==> src/rtl/int_to_fp13_converter_if.sv <==
// Handshake and result bundle between an integer source and int_to_fp13_converter.
// The master requests conversions; the slave (the converter) returns results.
interface int_to_fp13_converter_if;
  logic        start;
  logic [15:0] din;
  logic        ready;
  logic        done_tick;
  logic [12:0] fp_out;
  logic        ovf;

  modport master (
    output start, din,
    input  ready, done_tick, fp_out, ovf
  );

  modport slave (
    input  start, din,
    output ready, done_tick, fp_out, ovf
  );
endinterface

==> src/rtl/int_to_fp13_converter.sv <==
// Serial 16-bit int to 13-bit float {sign, exp[3:0], mag[7:0]}, normalising one bit per clock.
// Define FP13_ROUND_EN for round-to-nearest (ties away from zero); the default truncates.
module int_to_fp13_converter (
  input  logic                          clk,
  input  logic                          reset,
  int_to_fp13_converter_if.slave        bus
);

  typedef enum logic [1:0] {IDLE, NORM, DONE} state_t;

  state_t      state_q, state_d;
  logic        sign_q, sign_d;
  logic [15:0] m_q, m_d;
  logic [4:0]  e_q, e_d;
  logic [12:0] fp_q, fp_d;
  logic        ovf_q, ovf_d;

  logic [15:0] abs_din;
  logic [7:0]  mag_fin;
  logic [4:0]  e_fin;

  // -32768 has no positive counterpart; its 16-bit unsigned magnitude 0x8000 is still correct.
  assign abs_din = bus.din[15] ? (~bus.din + 16'd1) : bus.din;

`ifdef FP13_ROUND_EN
  logic [8:0] rnd_sum;

  // A carry out of the magnitude renormalises to 0x80 and bumps the exponent.
  always_comb begin
    rnd_sum = {1'b0, m_q[15:8]} + {8'd0, m_q[7]};
    if (rnd_sum[8]) begin
      mag_fin = 8'h80;
      e_fin   = e_q + 5'd1;
    end else begin
      mag_fin = rnd_sum[7:0];
      e_fin   = e_q;
    end
  end
`else
  assign mag_fin = m_q[15:8];
  assign e_fin   = e_q;
`endif

  always_comb begin
    // NOTE: every signal gets a default first so no path through the case infers a latch.
    state_d = state_q;
    sign_d  = sign_q;
    m_d     = m_q;
    e_d     = e_q;
    fp_d    = fp_q;
    ovf_d   = ovf_q;
    unique case (state_q)
      IDLE: begin
        if (bus.start) begin
          sign_d  = bus.din[15];
          m_d     = abs_din;
          e_d     = 5'd16;
          state_d = NORM;
        end
      end
      NORM: begin
        if (m_q == 16'd0) begin
          fp_d    = 13'h000;
          ovf_d   = 1'b0;
          state_d = DONE;
        end else if (m_q[15]) begin
          if (e_fin == 5'd16) begin
            fp_d  = {sign_q, 4'hF, 8'hFF};
            ovf_d = 1'b1;
          end else begin
            fp_d  = {sign_q, e_fin[3:0], mag_fin};
            ovf_d = 1'b0;
          end
          state_d = DONE;
        end else begin
          m_d = {m_q[14:0], 1'b0};
          e_d = e_q - 5'd1;
        end
      end
      DONE:    state_d = IDLE;
      default: state_d = IDLE;
    endcase
  end

  // NOTE: sequential state uses non-blocking assignments so all registers update together.
  always_ff @(posedge clk or posedge reset) begin
    if (reset) begin
      state_q <= IDLE;
      sign_q  <= 1'b0;
      m_q     <= 16'd0;
      e_q     <= 5'd0;
      fp_q    <= 13'h000;
      ovf_q   <= 1'b0;
    end else begin
      state_q <= state_d;
      sign_q  <= sign_d;
      m_q     <= m_d;
      e_q     <= e_d;
      fp_q    <= fp_d;
      ovf_q   <= ovf_d;
    end
  end

  assign bus.ready     = (state_q == IDLE);
  assign bus.done_tick = (state_q == DONE);
  assign bus.fp_out    = fp_q;
  assign bus.ovf       = ovf_q;

endmodule

==> src/flat_wrapper.sv <==
// flat-port wrapper written by rule: the top's interface ports become plain ports
module int_to_fp13_converter_flat 
  (clk, reset, bus_start, bus_din, bus_ready, bus_done_tick, bus_fp_out, bus_ovf);
  int_to_fp13_converter_if bus_i ();
  input  logic clk;
  input  logic reset;
  input wire logic [$bits(bus_i.start)-1:0] bus_start;
  input wire logic [$bits(bus_i.din)-1:0] bus_din;
  output wire logic [$bits(bus_i.ready)-1:0] bus_ready;
  output wire logic [$bits(bus_i.done_tick)-1:0] bus_done_tick;
  output wire logic [$bits(bus_i.fp_out)-1:0] bus_fp_out;
  output wire logic [$bits(bus_i.ovf)-1:0] bus_ovf;
  assign bus_i.start = bus_start;
  assign bus_i.din = bus_din;
  assign bus_ready = bus_i.ready;
  assign bus_done_tick = bus_i.done_tick;
  assign bus_fp_out = bus_i.fp_out;
  assign bus_ovf = bus_i.ovf;
  int_to_fp13_converter u_core (.clk(clk), .reset(reset), .bus(bus_i));
endmodule
==> config.mk <==
export PLATFORM = ihp-sg13g2
export DESIGN_NAME = int_to_fp13_converter_flat
export DESIGN_NICKNAME = d
export VERILOG_FILES = /design/src/rtl/int_to_fp13_converter_if.sv /design/src/rtl/int_to_fp13_converter.sv /design/src/flat_wrapper.sv
export SDC_FILE = /design/constraint.sdc
export NUM_CORES = 1
export LEC_CHECK = 0
export ABC_AREA = 1
export BUFFER_PORTS_ARGS = -buffer_cell sg13g2_buf_2
export CAP_MARGIN = 15
export CORE_ASPECT_RATIO = 0.7
export CORE_MARGIN = 17
export CORE_UTILIZATION = 30
export DETAILED_ROUTE_END_ITERATION = 12
export SETUP_SLACK_MARGIN = 0.02
export SLEW_MARGIN = 15
export SYNTH_ARGS = -nofsm -noshare
export SYNTH_HDL_FRONTEND = slang
export SYNTH_SLANG_ARGS = --single-unit
==> constraint.sdc <==
create_clock -name clk -period 1.35 [get_ports clk]
set_input_delay 0.0675 -clock clk [delete_from_list [all_inputs] [get_ports clk]]
set_output_delay 0.0675 -clock clk [all_outputs]
set_load 0.005 [all_outputs]
==> flow_summary.json, run 1 <==
{
  "status": "finished clean",
  "grt_pass1_vias": 2003,
  "final-hold-violation-count": 0,
  "vias_per_cell": 5.643,
  "start_kind": "flop",
  "critPathKind": "flop to flop",
  "fin_crit_sh_pct": 95.63,
  "dr.pass1.iters": 4,
  "grt_pass1_wl_um": 11710,
  "max_freq_ghz": 0.7746,
  "overflow": 0,
  "start_util_pct": 30.98,
  "grt_max_degree": 9,
  "postLayoutCellArea_um2": 4654,
  "taps": 0,
  "synth_cell_types": 24,
  "crit_required_ns": 1.45,
  "pwr_density_cell_nw_per_um2": 1055,
  "drc": 0,
  "drtIter0Drc": 105,
  "p_leak_nw": 480.5,
  "syn2layout_area_growth_pct": 25.00,
  "final_nets": 355,
  "yosysTopAreaCell": "dfrbpq_1",
  "yosysTopAreaCellShare_pct": 50.01,
  "pin_count": 35,
  "cts.htree.levels": 3,
  "p_comb_share_pct": 39.0,
  "dieWidth_um": 167.2,
  "core_area_um2": 12020,
  "hold_slack_ns": 0.03173,
  "cts_tree": "done",
  "finalSetupViolCount": 0,
  "synth_common_cells": "inv_1 (47), dfrbpq_1 (38), o21ai_1 (30)",
  "routed_wirelength_um": 7226,
  "synth_top_flop_cell": "dfrbpq_1",
  "place_inst": 317,
  "syn_avg_cell_area_um2": 14.66,
  "swShare_pct": 29.39,
  "clk_path_buf_depth": 2,
  "dieArea_um2": 21260,
  "slew_violations": 0,
  "p_clk_share_pct": 10.2,
  "path_clk_slew_ns": 0.04,
  "port_buffers": 34,
  "netlist_area_um2": 3723,
  "via_count": 1896,
  "yosysMostFrequentCell": "inv_1",
  "seq_area_frac_synth_pct": 50.01,
  "wl_per_cell_um": 21.51,
  "syn_nets": 273,
  "final_cells": 336,
  "cp.arrival_ns": 1.39,
  "postPlaceCellArea_um2": 4249,
  "yosysWarnings": 1,
  "place.gp.congestion": 0.4652,
  "cts_root_buffer": "buf_4",
  "clkLatencyLatePin_ns": 0.22,
  "p_int_mw": 3.465,
  "drv_fanout": 0,
  "netSwitchingPower_mw": 1.443,
  "diodes": 0,
  "r2r_setup_slack_ns": 0.06,
  "rsz0062_at_grt": "yes",
  "cp-end-kind": "flop",
  "hp-class": "input port to flop",
  "peakVddDrop_uv": 4698,
  "die_h_um": 127.2,
  "grtUsageTotal_pct": 4.863,
  "antenna_found_initial": 0,
  "min_period_ns": 1.291,
  "preCtsSetupSlack_ns": -0.04124,
  "drtAntennaViolNets": 0,
  "synthCells": 254,
  "skew_ns": 0.005001,
  "cts-buffers-inserted": 9,
  "synth_area_leaders": "dfrbpq_1 (50%), o21ai_1 (7.3%), a21oi_1 (7.1%), inv_1 (6.9%), nand3_1 (4.1%)",
  "finalWorstSetupSlack_ns": 0.05897,
  "clock-sinks": 38,
  "cp_max_fo": 7,
  "ys_ff_latch": 38,
  "drive_above_1_share_pct": 25.89,
  "tns_ns": 0,
  "hpwl_um": 5690,
  "maxCapViolCount": 0,
  "tightest_slew_ns": 0.2084,
  "slew_headroom_pct": 91.69,
  "seq_power_share_pct": 50.8,
  "rows": 24
}
[metrics by stage]
stage,utilization [%],power (mW)
2_1_floorplan,-,3.407
3_5_place_dp,35.36,4.036
6_report,38.72,4.908
5_1_grt,38.72,5.261
4_1_cts,36.71,4.550
3_3_place_gp,35.36,4.016
[worst max-delay path, cell delays in order, from the launching register on]
cell,delay (ns)
dfrbpq_2,0.19
inv_1,0.05
nand4_1,0.14
nor4_2,0.18
and2_1,0.14
inv_2,0.04
nand2_2,0.04
nand2_2,0.08
buf_8,0.11
buf_2,0.09
nor2_1,0.06
a21oi_1,0.04
[power by group through the flow]
| stage | Clock, mW | Sequential, mW | Combinational, mW |
|---|---|---|---|
| 4_1_cts | 0.509 | 2.46 | 1.58 |
| 5_1_grt | 0.559 | 2.54 | 2.16 |
| 2_1_floorplan | 0 | 2.44 | 0.968 |
| 6_report | 0.500 | 2.49 | 1.91 |
| 3_3_place_gp | 0 | 2.46 | 1.55 |
| 3_5_place_dp | 0 | 2.48 | 1.56 |
[layout by cell type, fill, tap and decap left out, types with 5 or more instances in the layout]
cell type and count:
buf_1 32, inv_2 7, dfrbpq_2 5, buf_2 40
nand2_1 17, buf_8 5, a21oi_1 27, nand3_1 17
a21o_1 11, inv_1 40, nor2_2 7, buf_4 10
dfrbpq_1 33, a22oi_1 10, nor2_1 12, o21ai_1 30
nand3b_1 8
[path summary, 6_finish.rpt]
check                                start              end  depth (start not counted)
min reg2reg                u_core.e_fin[4]  u_core.e_fin[4]                          2
max reg2reg                  u_core.m_q[4]    u_core.m_q[1]                         11
min in group asynchronous            reset   u_core.bus.ovf                          2
max                          u_core.m_q[4]    u_core.m_q[1]                         11
min                             bus_din[0]    u_core.m_q[0]                          3
max in group asynchronous            reset    u_core.m_q[0]                          4
[registers in the layout, indices dropped and copies added (netlist names)]
| name | count |
|---|---|
| u_core.state_q | 2 |
| u_core.bus.fp_out | 13 |
| u_core.m_q | 16 |
| u_core.sign_q | 1 |
| u_core.e_fin | 5 |
| u_core.bus.ovf | 1 |
[final cells by class]
cell class,instances,area (um^2)
repair buffers,79,772.9
flip-flops and latches,38,1871
multi-input cells,161,1589
clock inverters,2,10.89
inverters,47,279.4
fillers,783,7365
clock buffers,9,130.6
[layer usage]
metal / routed length [um] / share of wire [%] / global-route usage (%)
Metal4: 127 / 1.8 / 0
Metal3: 3359 / 46 / 8.182
Metal2: 3739 / 52 / 11.75
Metal5: 0 / 0 / 0
[timing repair]
action / 4_1_cts / 5_1_grt
setup buffers: 0 / 8
hold buffers: 0 / 0
endpoints found under the setup margin: 14 / 33
gates resized for setup: 2 / 40
pin swaps: 0 / 7
[kinds of logic after synthesis]
| family | count (synthesis) | share of synthesized area [%] |
|---|---|---|
| simple gates | 77 | 18.81 |
| buf+inv | 55 | 8.578 |
| xor+xnor | 1 | 0.3899 |
| compound gates | 83 | 22.21 |
| flops | 38 | 50.01 |
Note: power is estimated with default switching activity, not from simulation.
==> run 2, diff against run 1 <==
--- a/config.mk
+++ b/config.mk
@@ -5,7 +5,6 @@
 export SDC_FILE = /design/constraint.sdc
 export NUM_CORES = 1
 export LEC_CHECK = 0
-export ABC_AREA = 1
 export BUFFER_PORTS_ARGS = -buffer_cell sg13g2_buf_2
 export CAP_MARGIN = 15
 export CORE_ASPECT_RATIO = 0.7
==> flow_summary.json, run 2 <==
{
  "status": "finished clean",
  "grt_pass1_wl_um": 11970,
  "finalSetupViolCount": 0,
  "clk_path_buf_depth": 2,
  "seq_area_frac_synth_pct": 50.42,
  "diodes": 0,
  "syn2layout_area_growth_pct": 16.95,
  "ys_ff_latch": 38,
  "synth_cell_types": 29,
  "drive_above_1_share_pct": 22.46,
  "taps": 0,
  "slew_headroom_pct": 88.06,
  "core_area_um2": 11980,
  "cts-buffers-inserted": 9,
  "yosysTopAreaCell": "dfrbpq_1",
  "cts_hold_buf": 0,
  "yosysMostFrequentCell": "dfrbpq_1",
  "synth_area_leaders": "dfrbpq_1 (50%), o21ai_1 (7.4%), a21oi_1 (4.7%), mux2_1 (4.4%), nor4_2 (4.1%)",
  "hold_depth": 3,
  "rsz0062_at_grt": "yes",
  "antenna_found_initial": 0,
  "fillCellCount": 795,
  "final_nets": 304,
  "rows": 24,
  "wl_per_cell_um": 26.61,
  "pwr_density_cell_nw_per_um2": 1059,
  "drtAntennaViolNets": 0,
  "final-hold-violation-count": 0,
  "yosysWarnings": 1,
  "skew_ns": 0.009142,
  "hp-class": "input port to flop",
  "worstRegToRegCells": 6,
  "path_clk_slew_ns": 0.04,
  "start_util_pct": 30.83,
  "critPathKind": "flop to flop",
  "largest-register": "u_core.m_q",
  "synthCells": 219,
  "hpwl_um": 5965,
  "power_mw": 4.572,
  "layout_commonest_cell": "buf_2",
  "cts_tree": "done",
  "crit_required_ns": 1.45,
  "die_h_um": 126.8,
  "min_to": "u_core.m_q[0]",
  "hp-start": "bus_din[0]",
  "cts_root_buffer": "buf_4",
  "cp-end-kind": "flop",
  "drtIter0Drc": 78,
  "grt_max_degree": 9,
  "pin_count": 35,
  "synth_common_cells": "dfrbpq_1 (38), o21ai_1 (30), inv_1 (20)",
  "cp.arrival_ns": 1.33,
  "grtUsageTotal_pct": 5.107,
  "largest_reg_flops": 16,
  "r2r-start": "u_core.m_q[0]",
  "yosysTopAreaCellShare_pct": 50.42,
  "clock-sinks": 38,
  "clkLatencyLatePin_ns": 0.23,
  "dieWidth_um": 166.6,
  "peakVddDrop_uv": 10860,
  "netlist_area_um2": 3692,
  "synth_top_flop_cell": "dfrbpq_1",
  "fin_crit_sh_pct": 91.16,
  "min_period_ns": 1.231,
  "via_count": 1748,
  "start_kind": "flop",
  "drv_fanout": 0,
  "r2r_setup_slack_ns": 0.12,
  "r2r_end": "u_core.bus.fp_out[5]",
  "vias_per_cell": 6.133,
  "maxCapViolCount": 0,
  "drc": 0,
  "slew_violations": 0,
  "max_freq_ghz": 0.8126,
  "p_leak_nw": 494.1,
  "cp_max_fo": 4,
  "final_core_util_pct": 36.06,
  "overflow": 0,
  "tightest_slew_ns": 0.2993,
  "port_buffers": 34,
  "place.gp.congestion": 0.5168,
  "syn_avg_cell_area_um2": 16.86,
  "syn_nets": 238,
  "cts.htree.levels": 3,
  "routed_wirelength_um": 7585,
  "grt_pass1_vias": 1914,
  "dr.pass1.iters": 4,
  "dieArea_um2": 21130,
  "final_cell_mix": "buf_2 (39), dfrbpq_1 (36), o21ai_1 (30)"
}
run 2: changes by cell type in the layout (fill, tap and decap cells not counted), moves of 6 or more:
cell	delta
inv_1	-19
nand3_1	-16
buf_1	-10
mux2_1	+9
nor3_1	+9
a21oi_1	-8
nand3b_1	-8
a21o_1	-7
nor2_2	-6
xnor2_1	+6
xor2_1	+6
run 2: per-layer routing:
| metal | track usage [%] | wire length [um] | vias up |
|---|---|---|---|
| Metal5 | 0 | 0 | - |
| Metal4 | 0 | 112 | 0 |
| Metal3 | 9.889 | 4183 | 29 |
| Metal2 | 10.56 | 3289 | 794 |
| Metal1 | - | - | 925 |
run 2: timing repair:
action | CTS | global route
pin swaps | 0 | 4
setup endpoints to repair | 5 | 20
setup buffers | 0 | 5
gates resized for setup | 1 | 6
run 2: where the power goes:
group / total (mW) / switching (mW) / internal, mW
Clock: 0.504 / 0.255 / 0.249
Sequential: 2.52 / 0.255 / 2.27
Combinational: 1.55 / 0.841 / 0.705
run 2: stage by stage:
stage | cell area (um^2) | setup TNS, ns | setup WS, ns | cells | hold WS (ns)
2_1_floorplan | 3692 | 0 | 0.2480 | 219 | 0.1726
6_report | 4318 | 0 | 0.1194 | 285 | 0.06704
5_1_grt | 4318 | 0 | 0.006648 | 285 | 0.05265
3_3_place_gp | 4117 | 0 | 0.007749 | 269 | 0.2750
4_1_cts | 4260 | 0 | 0.03634 | 280 | 0.05239
3_5_place_dp | 4117 | -0.001030 | -0.001030 | 269 | 0.2808
run 2: layout make-up:
cell class                 count  area [um^2]  share of cell area [%]
timing repair buffer          64        566.1                   13.11
multi-input combinational    151         1628                   37.69
inverter                      21        117.9                   2.731
sequential                    38         1865                   43.19
clock inverter                 2        10.89                  0.2521
clock buffer                   9        130.6                   3.025
run 2: logic make-up after synthesis:
logic type,Yosys count,share of synthesized area (%)
XOR/XNOR,13,5.111
buffers and inverters,30,5.504
AO/OA/AOI/OAI,66,17.34
flip-flops,38,50.42
multiplexers,9,4.423
AND/OR/NAND/NOR,63,17.20
run 2: worst max path at each step:
stage | slack, ns | from | to
6_report | 0.12 | u_core.m_q[0] | u_core.bus.fp_out[5]
5_1_grt | 0.007 | u_core.m_q[0] | u_core.e_fin[1]
4_1_cts | 0.04 | u_core.m_q[0] | u_core.bus.fp_out[10]
3_5_place_dp | -0.001 | u_core.m_q[0] | u_core.m_q[13]
3_3_place_gp | 0.008 | u_core.m_q[14] | u_core.m_q[13]
2_1_floorplan | 0.25 | u_core.m_q[11] | u_core.m_q[1]
run 2: worst max-delay path, stage by stage (launching register included):
cell	delay, ns
dfrbpq_1	0.20
nor4_2	0.19
and4_1	0.24
o21ai_1	0.14
buf_1	0.13
nor3_1	0.15
a21oi_1	0.06
==> run 3, diff against run 2 <==
--- a/config.mk
+++ b/config.mk
@@ -5,12 +5,12 @@
 export SDC_FILE = /design/constraint.sdc
 export NUM_CORES = 1
 export LEC_CHECK = 0
-export BUFFER_PORTS_ARGS = -buffer_cell sg13g2_buf_2
 export CAP_MARGIN = 15
 export CORE_ASPECT_RATIO = 0.7
 export CORE_MARGIN = 17
 export CORE_UTILIZATION = 30
 export DETAILED_ROUTE_END_ITERATION = 12
+export DONT_BUFFER_PORTS = 1
 export SETUP_SLACK_MARGIN = 0.02
 export SLEW_MARGIN = 15
 export SYNTH_ARGS = -nofsm -noshare
==> flow_summary.json, run 3 (synthesized netlist as in run 2, its figures left out) <==
{
  "finalWorstSetupSlack_ns": 0.09534,
  "cts_tree": "done",
  "largest-register": "u_core.m_q",
  "status": "finished clean",
  "cts.htree.levels": 3,
  "critPathKind": "flop to flop",
  "dieWidth_um": 166.6,
  "fin_crit_sh_pct": 92.94,
  "grtUsageTotal_pct": 4.827,
  "cp-end-kind": "flop",
  "finalSetupViolCount": 0,
  "rsz0062_at_grt": "yes",
  "r2r_setup_slack_ns": 0.1,
  "largest_reg_flops": 16,
  "final_cell_mix": "dfrbpq_1 (38), o21ai_1 (30), buf_1 (25)",
  "path_clk_slew_ns": 0.04,
  "core_area_um2": 11980,
  "antenna_found_initial": 0,
  "preCtsSetupSlack_ns": 0.06094,
  "port_buffers": 0,
  "drtIter0Drc": 57,
  "diodes": 0,
  "place_inst": 235,
  "drc": 0,
  "grt_pass1_vias": 1750,
  "taps": 0,
  "pin_count": 35,
  "cts-buffers-inserted": 9,
  "max_freq_ghz": 0.7970,
  "maxCapViolCount": 0,
  "clk_path_buf_depth": 2,
  "hp-class": "input port to flop",
  "grt_pass1_wl_um": 11170,
  "final-hold-violation-count": 0,
  "die_h_um": 126.8,
  "layout_commonest_cell": "dfrbpq_1",
  "hpwl_um": 5759,
  "dieArea_um2": 21130,
  "rows": 24,
  "grt_max_degree": 14,
  "p_leak_nw": 515.1,
  "via_count": 1617,
  "crit_required_ns": 1.46,
  "routed_wirelength_um": 7103,
  "cp_max_fo": 7,
  "final_cells": 251,
  "hold_slack_ns": 0.01779,
  "min_period_ns": 1.255,
  "drive_above_1_share_pct": 8.765,
  "clock-sinks": 38,
  "slew_headroom_pct": 88.56,
  "cts_root_buffer": "buf_4",
  "start_util_pct": 30.83,
  "wl_per_cell_um": 28.30,
  "final_nets": 270,
  "overflow": 0,
  "cp.arrival_ns": 1.37,
  "tightest_slew_ns": 0.2868,
  "peakVddDrop_uv": 12740,
  "place.gp.congestion": 0.5224,
  "skew_ns": 0.008712,
  "slew_violations": 0,
  "dr.pass1.iters": 4,
  "clkLatencyLatePin_ns": 0.23,
  "drtAntennaViolNets": 0,
  "tns_ns": 0,
  "vias_per_cell": 6.442,
  "drv_fanout": 0,
  "start_kind": "flop",
  "syn2layout_area_growth_pct": 8.305,
  "pwr_density_cell_nw_per_um2": 1091
}
## run 3: cell count changes in the layout (fill, tap and decap cells not counted)
cell | previous run | this run
dlygate4sd3_1 | 0 | 2
dfrbpq_1 | 36 | 38
buf_2 | 39 | 1
inv_2 | 2 | 1
buf_8 | 1 | 0
buf_1 | 22 | 25
inv_1 | 21 | 22
dfrbpq_2 | 2 | 0
## run 3: per-layer routing
layer | track usage (%) | up-vias | wire (um)
Metal1 | - | 856 | -
Metal2 | 9.318 | 755 | 2890
Metal3 | 9.824 | 6 | 4168
Metal4 | 0 | 0 | 44
Metal5 | 0 | - | 0
## run 3: cell type report
cell class | count | area [um^2]
Fill cell | 783 | 7976
Inverter | 21 | 116.1
Clock inverter | 2 | 10.89
Timing Repair Buffer | 30 | 252.2
Multi-Input combinational cell | 151 | 1628
Clock buffer | 9 | 130.6
Sequential cell | 38 | 1862
## run 3: worst paths after layout
check,start,cells after the start,to
min in group asynchronous,reset,1,u_core.state_q[1]
worst max-delay path,u_core.m_q[8],7,u_core.m_q[9]
worst max register to register,u_core.m_q[8],7,u_core.m_q[9]
worst min-delay path,bus_din[7],2,u_core.m_q[7]
worst min register to register,u_core.e_fin[4],2,u_core.e_fin[4]
max in group asynchronous,reset,3,u_core.m_q[7]
## run 3: metrics by stage
stage               total power [mW]  utilization [%]  area (um^2)
finish                         4.363            33.39         3999
global route                   4.631            33.39         3999
CTS                            4.355            33.15         3970
detailed placement             3.847            31.70         3796
global placement               3.828            31.70         3796
floorplan                      3.466                -         3692
## run 3: power breakdown
group | total, mW | internal, mW | switching (mW)
Sequential | 2.55 | 2.26 | 0.289
Combinational | 1.31 | 0.565 | 0.748
Clock | 0.498 | 0.248 | 0.250
## run 3: worst max-delay path: stages (launching register included)
cell and delay, ns:
dfrbpq_1 0.23, nor4_2 0.18, nand4_1 0.16, buf_1 0.10, buf_1 0.08, nand2_2 0.09, mux2_1 0.18, mux2_1 0.11
## run 3: timing repair
item | in CTS | in global routing
endpoints found under the setup margin | 0 | 8
setup buffers | 0 | 3
hold endpoints to repair | 2 | 0
resized for setup | 0 | 2
hold buffers | 2 | 0
